### src/rtl/multu_hilo_unit_pkg.sv
// rtl/multu_hilo_unit_pkg.sv - shared funct codes, state enum and width default for the HI/LO unit
package multu_hilo_unit_pkg;

    localparam int WIDTH_DEF = 32;

    // R-type funct codes, shared with the EX-stage result mux
    localparam logic [5:0] MULTU = 6'b011001;
    localparam logic [5:0] MTHI  = 6'b010001;
    localparam logic [5:0] MTLO  = 6'b010011;
    localparam logic [5:0] MFHI  = 6'b010000;
    localparam logic [5:0] MFLO  = 6'b010010;

    typedef enum logic [1:0] {
        IDLE = 2'd0,
        MUL  = 2'd1,
        DONE = 2'd2
    } state_t;

endpackage

### src/rtl/multu_hilo_unit_if.sv
// rtl/multu_hilo_unit_if.sv - command and HI/LO result bundle between control unit and HI/LO unit
import multu_hilo_unit_pkg::*;

interface multu_hilo_unit_if #(
    parameter int WIDTH = WIDTH_DEF
);
    logic             en;
    logic [5:0]       funct;
    logic [WIDTH-1:0] src_a;
    logic [WIDTH-1:0] src_b;
    logic [WIDTH-1:0] hi_out;
    logic [WIDTH-1:0] lo_out;
    logic             busy;
    logic             done;

    modport master (
        output en, funct, src_a, src_b,
        input  hi_out, lo_out, busy, done
    );

    modport slave (
        input  en, funct, src_a, src_b,
        output hi_out, lo_out, busy, done
    );
endinterface

### src/rtl/multu_hilo_unit_shift_add_step.sv
// rtl/multu_hilo_unit_shift_add_step.sv - one combinational shift-add multiply iteration
import multu_hilo_unit_pkg::*;

module multu_hilo_unit_shift_add_step #(
    parameter int WIDTH = WIDTH_DEF
) (
    input  logic [2*WIDTH-1:0] product,
    input  logic [WIDTH-1:0]   multiplicand,
    output logic [2*WIDTH-1:0] next_product
);
    logic [WIDTH:0] sum;

    // Add the multiplicand into the upper half when the current multiplier bit is set, keep the carry, shift right
    always_comb begin
        sum          = {1'b0, product[2*WIDTH-1:WIDTH]} + (product[0] ? {1'b0, multiplicand} : '0);
        next_product = {sum, product[WIDTH-1:1]};
    end
endmodule

### src/rtl/multu_hilo_unit.sv
// rtl/multu_hilo_unit.sv - sequential MULTU plus MTHI/MTLO producer for the HI/LO registers
import multu_hilo_unit_pkg::*;

module multu_hilo_unit #(
    parameter int WIDTH = WIDTH_DEF,
    parameter int CNT_W = 5
) (
    input  logic                clk,
    input  logic                rst_n,
    multu_hilo_unit_if.slave    bus
);
    state_t             state;
    logic [CNT_W-1:0]   counter;
    logic [2*WIDTH-1:0] product;
    logic [2*WIDTH-1:0] next_product;
    logic [WIDTH-1:0]   multiplicand;
    logic [WIDTH-1:0]   hi_q;
    logic [WIDTH-1:0]   lo_q;
    logic               busy_q;
    logic               done_q;

    multu_hilo_unit_shift_add_step #(
        .WIDTH (WIDTH)
    ) u_step (
        .product      (product),
        .multiplicand (multiplicand),
        .next_product (next_product)
    );

    // Command decode, iteration control and HI/LO commit; busy/done are registered alongside the state
    always_ff @(posedge clk or negedge rst_n) begin
        if (!rst_n) begin
            state        <= IDLE;
            counter      <= '0;
            product      <= '0;
            multiplicand <= '0;
            hi_q         <= '0;
            lo_q         <= '0;
            busy_q       <= 1'b0;
            done_q       <= 1'b0;
        end else begin
            case (state)
                IDLE: begin
                    if (bus.en) begin
                        case (bus.funct)
                            MULTU: begin
                                multiplicand <= bus.src_a;
                                product      <= {{WIDTH{1'b0}}, bus.src_b};
                                counter      <= '0;
                                busy_q       <= 1'b1;
                                state        <= MUL;
                            end
                            MTHI:    hi_q <= bus.src_a;
                            MTLO:    lo_q <= bus.src_a;
                            default: ;
                        endcase
                    end
                end
                MUL: begin
                    product <= next_product;
                    counter <= counter + 1'b1;
                    if (counter == CNT_W'(WIDTH - 1)) begin
                        hi_q   <= next_product[2*WIDTH-1:WIDTH];
                        lo_q   <= next_product[WIDTH-1:0];
                        busy_q <= 1'b0;
                        done_q <= 1'b1;
                        state  <= DONE;
                    end
                end
                DONE: begin
                    done_q <= 1'b0;
                    state  <= IDLE;
                end
                default: begin
                    busy_q <= 1'b0;
                    done_q <= 1'b0;
                    state  <= IDLE;
                end
            endcase
        end
    end

    assign bus.hi_out = hi_q;
    assign bus.lo_out = lo_q;
    assign bus.busy   = busy_q;
    assign bus.done   = done_q;
endmodule

### src/flat_wrapper.sv
// flat-port wrapper written by rule: the top's interface ports become plain ports
module multu_hilo_unit_flat 
#(
    parameter int WIDTH = WIDTH_DEF,
    parameter int CNT_W = 5
)
  (clk, rst_n, bus_en, bus_funct, bus_src_a, bus_src_b, bus_hi_out, bus_lo_out, bus_busy, bus_done);
  multu_hilo_unit_if #(.WIDTH(WIDTH)) bus_i ();
  input  logic clk;
  input  logic rst_n;
  input wire logic [$bits(bus_i.en)-1:0] bus_en;
  input wire logic [$bits(bus_i.funct)-1:0] bus_funct;
  input wire logic [$bits(bus_i.src_a)-1:0] bus_src_a;
  input wire logic [$bits(bus_i.src_b)-1:0] bus_src_b;
  output wire logic [$bits(bus_i.hi_out)-1:0] bus_hi_out;
  output wire logic [$bits(bus_i.lo_out)-1:0] bus_lo_out;
  output wire logic [$bits(bus_i.busy)-1:0] bus_busy;
  output wire logic [$bits(bus_i.done)-1:0] bus_done;
  assign bus_i.en = bus_en;
  assign bus_i.funct = bus_funct;
  assign bus_i.src_a = bus_src_a;
  assign bus_i.src_b = bus_src_b;
  assign bus_hi_out = bus_i.hi_out;
  assign bus_lo_out = bus_i.lo_out;
  assign bus_busy = bus_i.busy;
  assign bus_done = bus_i.done;
  multu_hilo_unit #(.WIDTH(WIDTH), .CNT_W(CNT_W)) u_core (.clk(clk), .rst_n(rst_n), .bus(bus_i));
endmodule
### config.mk
export PLATFORM = ihp-sg13g2
export DESIGN_NAME = multu_hilo_unit_flat
export DESIGN_NICKNAME = d
export VERILOG_FILES = /design/src/rtl/multu_hilo_unit_pkg.sv /design/src/rtl/multu_hilo_unit_if.sv /design/src/rtl/multu_hilo_unit_shift_add_step.sv /design/src/rtl/multu_hilo_unit.sv /design/src/flat_wrapper.sv
export SDC_FILE = /design/constraint.sdc
export NUM_CORES = 1
export LEC_CHECK = 0
export BUFFER_PORTS_ARGS = -buffer_cell sg13g2_buf_2
export CORE_ASPECT_RATIO = 0.6
export CORE_UTILIZATION = 40
export CTS_BUF_LIST = sg13g2_buf_4 sg13g2_buf_8 sg13g2_buf_16
export CTS_CLUSTER_SIZE = 6
export DETAILED_ROUTE_END_ITERATION = 12
export HOLD_SLACK_MARGIN = 0.12
export PLACE_DENSITY = 0.66
export SLEW_MARGIN = 10
export SYNTH_ARGS = -nofsm -noshare
export SYNTH_HDL_FRONTEND = slang
export SYNTH_HIERARCHICAL = 1
export SYNTH_SLANG_ARGS = --single-unit
export TNS_END_PERCENT = 30
### constraint.sdc
create_clock -name clk -period 2.31 [get_ports clk]
set_input_delay 0.5775 -clock clk [delete_from_list [all_inputs] [get_ports clk]]
set_output_delay 0.5775 -clock clk [all_outputs]
set_load 0.005 [all_outputs]
==> reports/results.ini, run 1 <==
[sta]
finalSetupViolCount = 1
period_minus_slack_ns = 2.35
final.period_utilization = 1.02
rsz0062_at_grt = yes
hold_ws_ns = 0.298
achievable-frequency_ghz = 0.425
timing_worst_slew_pin_value_ns = 0.674
post_route_setup_tns_ns = -0.0437
hold_violations = 0
relSlewSlack = 0.731
drv_fanout = 1
clock-skew-final_ns = 0.00861
finalMaxSlewViolations = 0
final.setup.worst_slack_ns = -0.0437

[cells_and_area]
layout.nets = 1401
final.fill_count = 2627
seqCellArea_um2 = 8300
area_growth_syn_to_layout_pct = 19.9
layout-drive-gt1-share = 0.178
fin_area_um2 = 22800
multi_input_area_um2 = 9340
antenna_cells_inserted = 0
layout.cells.non_filler = 1335

[clock_tree]
clock-sinks = 169
cts_inserted_buffers = 49
cts_hold_buf = 0
h-tree-depth = 5
clock_latency_of_the_later_clocked_register_in_the_worst_skew_pair_ns = 0.29
cts_tree = built
cts_root_buffer = sg13g2_buf_16
cts_max_path_buffers = 3
cts.clk_slew.worst_paths_ns = 0.02

[synthesis]
synth.top_cells.by_count = sg13g2_mux2_1 (192), sg13g2_dfrbpq_1 (169), sg13g2_buf_1 (83), sg13g2_a21o_1 (76), sg13g2_o21ai_1 (74)
synth-seq-cells = 169
yosys.cell_types.count = 36
sequential_to_total_area_share_from_yosys_stat = 0.436
ys_top_cells_by_area = sg13g2_dfrbpq_1 (44%), sg13g2_mux2_1 (18%), sg13g2_a21o_1 (5.1%)
synth.most_common_cell = sg13g2_mux2_1
synthDominantCellAreaShare = 0.436
net_count_of_the_mapped_netlist = 1143
synth_top_cell_by_area = sg13g2_dfrbpq_1
postSynthAreaPerCell_um2 = 17.8
synth.yosys.warnings = 5
synthesis.area_um2 = 19000
postSynthCellCount = 1070
yosys_most_used_dff = sg13g2_dfrbpq_1

[global_route]
grt_util_all_layers = 0.0813
grt_pass1_wl_um = 61600
grt_start_max_net_pins = 17
grt_pass1_vias = 8900
grt_antenna_before_repair = 0
gr_overflow_total = 0

[hold_path]
hold_path_class = flip-flop to flip-flop
worst_hold_path.num_cells = 2

[route]
drt_pre_antenna_iters = 5
final_antenna_net_count = 0
route.final.wire_length_um = 40500
remaining_drc_errors = 0
routed_wire_length_per_instance_um = 30.3
detail_route.vias_per_cell = 6.46
detail_route.iter0.violations = 387
via_count = 8620

[worst_setup_path]
critical_path_source = u_core/multiplicand[2]$_DFFE_PN0P_
worst-r2r-setup-slack_ns = -0.04
critPathArrivalTime_ns = 2.52
startpoint_type = flip-flop
reg2reg_depth = 17
cp_max_fo = 5
setup.worst_path.class = flip-flop to flip-flop
critPathSlowestCell = sg13g2_or4_1
setup.worst_path.end = u_core/bus.hi_out[14]$_DFFE_PN0P_
worst_r2r_startpoint = u_core/multiplicand[2]$_DFFE_PN0P_
regToRegEndpoint = u_core/bus.hi_out[14]$_DFFE_PN0P_
timing.critical_path.slowest_cell_delay_ns = 0.22
crit_required_ns = 2.48
cp_cell_instances = nand2_2 -> a221oi_1 -> a221oi_1 -> buf_2 -> o21ai_1 -> a221oi_1 -> buf_2 -> nor4_2 -> nor4_2 -> buf_2 -> nand3b_1 -> nand3b_1 -> a22oi_1 -> or4_1 -> and2_1 -> a21o_1 -> mux2_1
critical_path_capture_point_type = flip-flop

[power_and_ir_drop]
p_leak_uw = 1.67
power_density_nw_per_um2 = 574
vdd_drop_max_mv = 7.26

[die]
die-area_um2 = 64500
chipHeight_um = 204
die_width_um = 316
tap-cell-count = 0
start_util = 0.407
rows = 44
ios = 139
core_region_area_um2 = 46700

[place]
numPlacedInstances = 1235
placed_area_um2 = 20100
hpwl_detailed_um = 31000
rd_place_congestion = 0.507
port_buffers = 138

[job]
cap_viol_max_count = 0

[outcome]
failing_checks = fanout limit, setup timing
status = finished with violations

power by group:
group	internal [µW]	total [µW]	switching (µW)
combinational	1610	3100	1490
sequential	5190	5730	542
clock	3080	4250	1170
total	9880	13100	3200
cell type report:
| type | count | share of cell area |
|---|---|---|
| Clock buffer | 49 | 0.0976 |
| Clock inverter | 9 | 0.00215 |
| Inverter | 21 | 0.00526 |
| Multi-Input combinational cell | 759 | 0.410 |
| Sequential cell | 169 | 0.364 |
| Timing Repair Buffer | 328 | 0.121 |
metrics by stage:
stage               utilization  setup slack, ns  power, µW
floorplan                     -            0.225       7900
detailed placement        0.430           -0.108       8740
global route              0.488           -0.154      13600
finish                    0.488          -0.0437      13100
CTS                       0.483           0.0212      13100
global placement          0.430          -0.0701       8670
worst min path at each step:
stage / start / end / slack, ns
detailed placement: u_core/bus.done$_DFFE_PN0P_ / u_core/bus.done$_DFFE_PN0P_ / 0.30
global placement: u_core/bus.done$_DFFE_PN0P_ / u_core/bus.done$_DFFE_PN0P_ / 0.29
floorplan: u_core/bus.done$_DFFE_PN0P_ / u_core/bus.done$_DFFE_PN0P_ / 0.28
global route: u_core/bus.done$_DFFE_PN0P_ / u_core/bus.done$_DFFE_PN0P_ / 0.32
CTS: u_core/bus.done$_DFFE_PN0P_ / u_core/bus.done$_DFFE_PN0P_ / 0.30
finish: u_core/bus.done$_DFFE_PN0P_ / u_core/bus.done$_DFFE_PN0P_ / 0.30
critical path, delay by kind of cell, from the launching register on:
| kind | cells | cell delay [ns] |
|---|---|---|
| mux | 1 | 0.11 |
| compound gates | 6 | 0.71 |
| buf+inv | 3 | 0.36 |
| simple gates | 7 | 0.84 |
| flops | 1 | 0.20 |
layout by cell type (no fill, tap or decap), drive strengths merged, types with 10 or more instances in the layout:
| cell | n |
|---|---|
| xor2 | 19 |
| inv | 30 |
| or2 | 10 |
| nand2 | 69 |
| a22oi | 26 |
| nor2b | 23 |
| buf | 377 |
| xnor2 | 41 |
| dfrbpq | 169 |
| a21oi | 42 |
| a21o | 76 |
| nand2b | 15 |
| nor2 | 45 |
| and2 | 48 |
| nand3 | 23 |
| nor3 | 13 |
| o21ai | 74 |
| mux2 | 192 |
logic make-up after synthesis:
family                    count (synthesis)  synth area share
AOI/OAI and AO/OA                       225             0.126
buffers and inverters                   142            0.0765
DFF                                     169             0.436
muxes                                   192             0.183
xor gates and xnor gates                 60            0.0458
and+or+nand+nor                         282             0.132
what timing repair did:
item,in CTS,in global routing
setup buffers,21,24
endpoints found under the setup margin,4,23
resized for setup,7,15
pin swaps,14,31
routing by layer:
layer / track usage / vias to the layer above / wire length (µm)
Metal1: - / 4362 / -
Metal2: 0.186 / 4021 / 20200
Metal3: 0.141 / 231 / 19000
Metal4: 0.00165 / 6 / 1280
Metal5: 0 / - / 36
sequential cells by signal (all words and copies together) (netlist names):
name,cells
u_core/bus.lo_out,32
u_core/bus.hi_out,32
u_core/multiplicand,32
u_core/bus.busy,1
u_core/product,64
u_core/bus.done,1
u_core/counter,5
u_core/state,2
Power figures use the tool's default switching activity.
==> inputs of run 2 (changes only) <==
Settings changed: CORE_UTILIZATION 40 to 59, PLACE_DENSITY 0.66 to 0.89.
==> reports/results.ini, run 2 (same netlist as run 1, synthesis figures left out) <==
[cells_and_area]
flip_flop_count_of_the_largest_register_after_layout = 64  ; unchanged
layout-drive-gt1-share = 0.180  ; +0.00282
area_growth_syn_to_layout_pct = 14.6
seqCellArea_um2 = 8290  ; -0.11%
layout.nets = 1369  ; -2.3%
multi_input_area_um2 = 9350  ; +0.12%
final_common_cell = sg13g2_mux2_1
max_flop_register = u_core/product
antenna_cells_inserted = 0  ; unchanged
final.fill_count = 1297  ; -51%
layout.cells.non_filler = 1303  ; -2.4%
most-common-layout-cells = sg13g2_mux2_1 (192), sg13g2_dfrbpq_1 (164), sg13g2_buf_2 (157), sg13g2_buf_1 (137), sg13g2_a21o_1 (76)

[worst_setup_path]
crit_required_ns = 2.56  ; +0.08 ns
critical_path_capture_point_type = flip-flop
critical_path_source = u_core/product[33]$_DFFE_PN0P_
reg2reg_depth = 17  ; unchanged
critPathArrivalTime_ns = 2.68  ; +0.16 ns
critical-path-top-cell-by-count = sg13g2_a221oi_1
worst_r2r_startpoint = u_core/product[33]$_DFFE_PN0P_
startpoint_type = flip-flop
path_delay_family = compound AO/OA/AOI/OAI gates
cp_cell_instances = nor2_2 -> a221oi_1 -> a221oi_1 -> buf_2 -> o21ai_1 -> a221oi_1 -> buf_2 -> nor3_2 -> nor4_2 -> buf_1 -> a221oi_1 -> nand2_1 -> a21oi_2 -> or4_1 -> and2_1 -> a21o_1 -> mux2_1
cp_max_fo = 5  ; unchanged
timing.critical_path.slowest_cell_delay_ns = 0.24  ; +0.02 ns
critPathSlowestCell = sg13g2_nor4_2
regToRegEndpoint = u_core/bus.hi_out[14]$_DFFE_PN0P_
setup.worst_path.class = flip-flop to flip-flop
cp.buffers_inverters = 3  ; unchanged
worst-r2r-setup-slack_ns = -0.12  ; -0.08 ns

[global_route]
grt_antenna_before_repair = 0  ; unchanged
grt_pass1_vias = 8732  ; -1.9%
grt_start_max_net_pins = 17  ; unchanged
grt_pass1_wl_um = 62000  ; +0.63%
gr_overflow_total = 0  ; unchanged
grt_util_all_layers = 0.111  ; +0.0298

[clock_tree]
cts_inserted_buffers = 49  ; unchanged
cts_root_buffer = sg13g2_buf_8
cts_tree = built
h-tree-depth = 5  ; unchanged
clock_latency_of_the_later_clocked_register_in_the_worst_skew_pair_ns = 0.37  ; +0.08 ns
clock-sinks = 169  ; unchanged
cts_max_path_buffers = 3  ; unchanged
cts_hold_buf = 0  ; unchanged
cts.clk_slew.worst_paths_ns = 0.03  ; about the same

[sta]
hold_violations = 0  ; unchanged
final.period_utilization = 1.05  ; +0.0338
clock-skew-final_ns = 0.0104  ; +0.00175 ns
timing_worst_slew_pin_value_ns = 0.605  ; -0.0688 ns
achievable-frequency_ghz = 0.411  ; -3.2%
finalSetupViolCount = 3  ; +2
final.setup.worst_slack_ns = -0.122  ; -0.0781 ns
relSlewSlack = 0.759  ; +0.0274
finalMaxSlewViolations = 0  ; unchanged
rsz0062_at_grt = yes
period_minus_slack_ns = 2.43  ; +0.0781 ns
drv_fanout = 1  ; unchanged

[job]
cap_viol_max_count = 0  ; unchanged

[route]
detail_route.iter0.violations = 623  ; +61%
routed_wire_length_per_instance_um = 31.2  ; +3.0%
final_antenna_net_count = 0  ; unchanged
route.final.wire_length_um = 40700  ; +0.52%
via_count = 8897  ; +3.2%
remaining_drc_errors = 0  ; unchanged
detail_route.vias_per_cell = 6.83  ; +5.7%
drt_pre_antenna_iters = 5  ; unchanged

[place]
rd_place_congestion = 0.522  ; +3.0%
hpwl_detailed_um = 29400  ; -5.2%
port_buffers = 138  ; unchanged
numPlacedInstances = 1220  ; -1.2%

[die]
start_util = 0.604  ; +0.197
tap-cell-count = 0  ; unchanged
die-area_um2 = 46400  ; -28%
die_width_um = 267  ; -16%
rows = 36  ; -18%
core_region_area_um2 = 31500  ; -33%
chipHeight_um = 174  ; -15%
ios = 139  ; unchanged

[hold_path]
worst_hold_path.num_cells = 2  ; unchanged
hold_path.startpoint = u_core/bus.done$_DFFE_PN0P_
whs_endpoint = u_core/bus.done$_DFFE_PN0P_
hold_path_class = flip-flop to flip-flop

[power_and_ir_drop]
vdd_drop_max_mv = 7.02  ; -3.3%
report.power.total_uw = 11900  ; -9.0%
p_leak_uw = 0.794  ; -52%
power_density_nw_per_um2 = 547  ; -4.7%

[outcome]
failing_checks = fanout limit, setup timing
status = finished with violations

## run 2: cell count changes in the layout (fill, tap and decap cells not counted), sizes merged
cell  change
buf      -32
## run 2: through the flow
stage,instance area (µm²),hold slack (ns),worst slack (ns),setup TNS (ns),util
floorplan,19000,0.282,0.225,0,-
global placement,19900,0.292,-0.0543,-0.0543,0.633
detailed placement,19900,0.295,-0.0878,-0.129,0.633
CTS,21500,0.303,-0.0541,-0.0541,0.684
global route,21800,0.323,-0.247,-1.68,0.692
finish,21800,0.298,-0.122,-0.157,0.692
## run 2: layer usage
metal / global-route usage / wire length (µm) / vias up
Metal1: - / - / 4291
Metal5: 0 / 43 / -
Metal4: 0.000934 / 2020 / 9
Metal3: 0.176 / 17900 / 393
Metal2: 0.279 / 20800 / 4204
## run 2: area by class of cell
type,instances,share of cell area
timing repair buffer,296,0.113
sequential,169,0.381
multi-input combinational,759,0.430
clock inverter,9,0.00225
inverter,21,0.00550
clock buffer,49,0.0691
## run 2: how the worst max path moves through the flow
stage / end / slack [ns] / cells after the start
2_1_floorplan: u_core/bus.hi_out[14]$_DFFE_PN0P_ / 0.22 / 14
6_report: u_core/bus.hi_out[14]$_DFFE_PN0P_ / -0.12 / 17
5_1_grt: u_core/bus.hi_out[14]$_DFFE_PN0P_ / -0.25 / 17
4_1_cts: u_core/bus.hi_out[14]$_DFFE_PN0P_ / -0.05 / 15
3_5_place_dp: u_core/bus.hi_out[14]$_DFFE_PN0P_ / -0.09 / 14
3_3_place_gp: u_core/bus.hi_out[14]$_DFFE_PN0P_ / -0.05 / 14
## run 2: worst register-to-register path: cells and delay by family (launching register included)
| kind | cells | stage delay, ns |
|---|---|---|
| AOI/OAI and AO/OA | 7 | 0.84 |
| and+or+nand+nor | 6 | 0.76 |
| buffers and inverters | 3 | 0.43 |
| DFF | 1 | 0.20 |
| muxes | 1 | 0.11 |
## run 2: power breakdown
group / internal [µW] / total, µW / switching, µW
Combinational: 1550 / 3090 / 1550
Sequential: 5180 / 5750 / 574
Clock: 2070 / 3070 / 1000
Total: 8790 / 11900 / 3120
## run 2: repair_timing
item	in CTS	in global routing
pin swaps	3	35
endpoints found under the hold margin	0	0
setup buffers	5	20
setup endpoints to repair	9	28
cloned	0	0
gates resized for setup	4	20
==> inputs of run 3 (changes only) <==
Settings changed: SETUP_SLACK_MARGIN set to 0.02.
==> reports/results.ini, run 3 (same netlist as run 1, synthesis figures left out) <==
[outcome]
status = finished with violations
failing_checks = fanout limit, setup timing

[route]
via_count = 9213  ; +3.6%
detail_route.iter0.violations = 677  ; +8.7%
route.final.wire_length_um = 41700  ; +2.5%
routed_wire_length_per_instance_um = 31.6  ; +1.3%
final_antenna_net_count = 0  ; unchanged
drt_pre_antenna_iters = 5  ; unchanged
remaining_drc_errors = 0  ; unchanged
detail_route.vias_per_cell = 6.98  ; +2.3%

[die]
ios = 139  ; unchanged
tap-cell-count = 0  ; unchanged
die_width_um = 267  ; unchanged
die-area_um2 = 46400  ; unchanged
core_region_area_um2 = 31500  ; unchanged
rows = 36  ; unchanged
chipHeight_um = 174  ; unchanged
start_util = 0.604  ; unchanged

[sta]
achievable-frequency_ghz = 0.419  ; +1.9%
relSlewSlack = 0.750  ; -0.00858
rsz0062_at_grt = yes
period_minus_slack_ns = 2.39  ; -0.0460 ns
final.period_utilization = 1.03  ; -0.0199
hold_violations = 0  ; unchanged
finalMaxSlewViolations = 0  ; unchanged
finalSetupViolCount = 4  ; +1
final.setup.worst_slack_ns = -0.0757  ; +0.0460 ns
timing_worst_slew_pin_value_ns = 0.627  ; +0.0215 ns
drv_fanout = 1  ; unchanged
post_route_setup_tns_ns = -0.146  ; +0.0103 ns
hold_ws_ns = 0.298  ; +0.0000290 ns
clock-skew-final_ns = 0.00779  ; -0.00257 ns

[place]
hpwl_detailed_um = 29400  ; unchanged
placed_area_um2 = 19900  ; unchanged
rd_place_congestion = 0.522  ; unchanged
pre_cts_ws_ns = -0.0878  ; unchanged
port_buffers = 138  ; unchanged

[cells_and_area]
layout.nets = 1385  ; +1.2%
most-common-layout-cells = sg13g2_mux2_1 (192), sg13g2_dfrbpq_1 (162), sg13g2_buf_2 (155), sg13g2_buf_1 (155), sg13g2_a21o_1 (76)
layout-drive-gt1-share = 0.177  ; -0.00295
final_common_cell = sg13g2_mux2_1
flip_flop_count_of_the_largest_register_after_layout = 64  ; unchanged
antenna_cells_inserted = 0  ; unchanged
post-route-util = 0.695  ; +0.00346
max_flop_register = u_core/product
area_growth_syn_to_layout_pct = 15.2
fin_area_um2 = 21900  ; +0.50%

[worst_setup_path]
critPathArrivalTime_ns = 2.64  ; -0.04 ns
critical-path-top-cell-by-count = sg13g2_a221oi_1
cp_cell_instances = nor2_2 -> a221oi_1 -> a221oi_1 -> buf_2 -> o21ai_1 -> a221oi_1 -> buf_2 -> nor3_2 -> nor4_2 -> nand3b_1 -> buf_1 -> o21ai_1 -> or4_1 -> and2_1 -> a21o_1 -> mux2_1
timing.critical_path.slowest_cell_delay_ns = 0.27  ; +0.03 ns
critPathSlowestCell = sg13g2_nor4_2
crit_required_ns = 2.56  ; about the same
setup.worst_path.class = flip-flop to flip-flop
cp_max_fo = 5  ; unchanged
critical_path_capture_point_type = flip-flop
startpoint_type = flip-flop

[global_route]
grt_util_all_layers = 0.115  ; +0.00417
gr_overflow_total = 0  ; unchanged
grt_antenna_before_repair = 0  ; unchanged
grt_pass1_wl_um = 64200  ; +3.5%
grt_start_max_net_pins = 17  ; unchanged
grt_pass1_vias = 8908  ; +2.0%

[power_and_ir_drop]
vdd_drop_max_mv = 8.56  ; +22%
p_leak_uw = 0.790  ; -0.54%
power_density_nw_per_um2 = 547  ; about the same

[clock_tree]
cts_max_path_buffers = 3  ; unchanged
cts_root_buffer = sg13g2_buf_8
cts.clk_slew.worst_paths_ns = 0.03  ; about the same
cts_inserted_buffers = 49  ; unchanged
clock-sinks = 169  ; unchanged
clock_latency_of_the_later_clocked_register_in_the_worst_skew_pair_ns = 0.37  ; about the same
h-tree-depth = 5  ; unchanged
cts_tree = built
cts_hold_buf = 0  ; unchanged

[job]
cap_viol_max_count = 0  ; unchanged

[hold_path]
hold_path_class = flip-flop to flip-flop

## run 3: cell types whose count changed in the layout (fill, tap and decap cells not counted), sizes merged
cell  delta
buf     +16
## run 3: through the flow
stage          total power (µW)  instances
2_1_floorplan              7900       1070
4_1_cts                   11800       1310
3_3_place_gp               8510       1220
5_1_grt                   12400       1319
3_5_place_dp               8670       1220
6_report                  12000       1319
## run 3: critical path: cells and delay by family (launching register included)
family / cells / cell delay, ns
AOI/OAI and AO/OA: 6 / 0.69
and+or+nand+nor: 6 / 0.88
DFF: 1 / 0.20
muxes: 1 / 0.11
buffers and inverters: 3 / 0.38
## run 3: path summary, 6_finish.rpt
kind / start / end / slack [ns] / cells past startpoint
worst min-delay path: u_core/bus.done$_DFFE_PN0P_ / u_core/bus.done$_DFFE_PN0P_ / 0.30 / 2
worst max register to register: u_core/product[33]$_DFFE_PN0P_ / u_core/bus.hi_out[14]$_DFFE_PN0P_ / -0.08 / 16
max in group asynchronous: rst_n / u_core/bus.lo_out[18]$_DFFE_PN0P_ / 1.23 / 4
min in group asynchronous: rst_n / u_core/bus.hi_out[22]$_DFFE_PN0P_ / 0.49 / 1
worst max-delay path: u_core/product[33]$_DFFE_PN0P_ / u_core/bus.hi_out[14]$_DFFE_PN0P_ / -0.08 / 16
worst min register to register: u_core/bus.done$_DFFE_PN0P_ / u_core/bus.done$_DFFE_PN0P_ / 0.30 / 2
## run 3: repair_timing
action,in CTS,in global routing
resized for setup,9,15
setup endpoints to repair,10,36
setup buffers,32,18
endpoints found under the hold margin,0,0
pin swaps,7,33
## run 3: power breakdown
| part | internal, µW | switching [µW] | total [µW] |
|---|---|---|---|
| registers | 5180 | 575 | 5750 |
| logic | 1570 | 1580 | 3150 |
| clock network | 2070 | 1010 | 3070 |
## run 3: metal layers
metal	wire [µm]	up-vias	track usage
Metal5	16	-	0
Metal4	2670	4	0.00457
Metal3	18100	517	0.177
Metal2	20900	4358	0.293
Metal1	-	4334	-
## run 3: layout make-up
type,count,area (µm²)
clock buffers,49,1500
flip-flops and latches,169,8290
inverters,21,120
repair buffers,312,2570
fillers,1285,9600
multi-input cells,759,9350
clock inverters,9,49.0
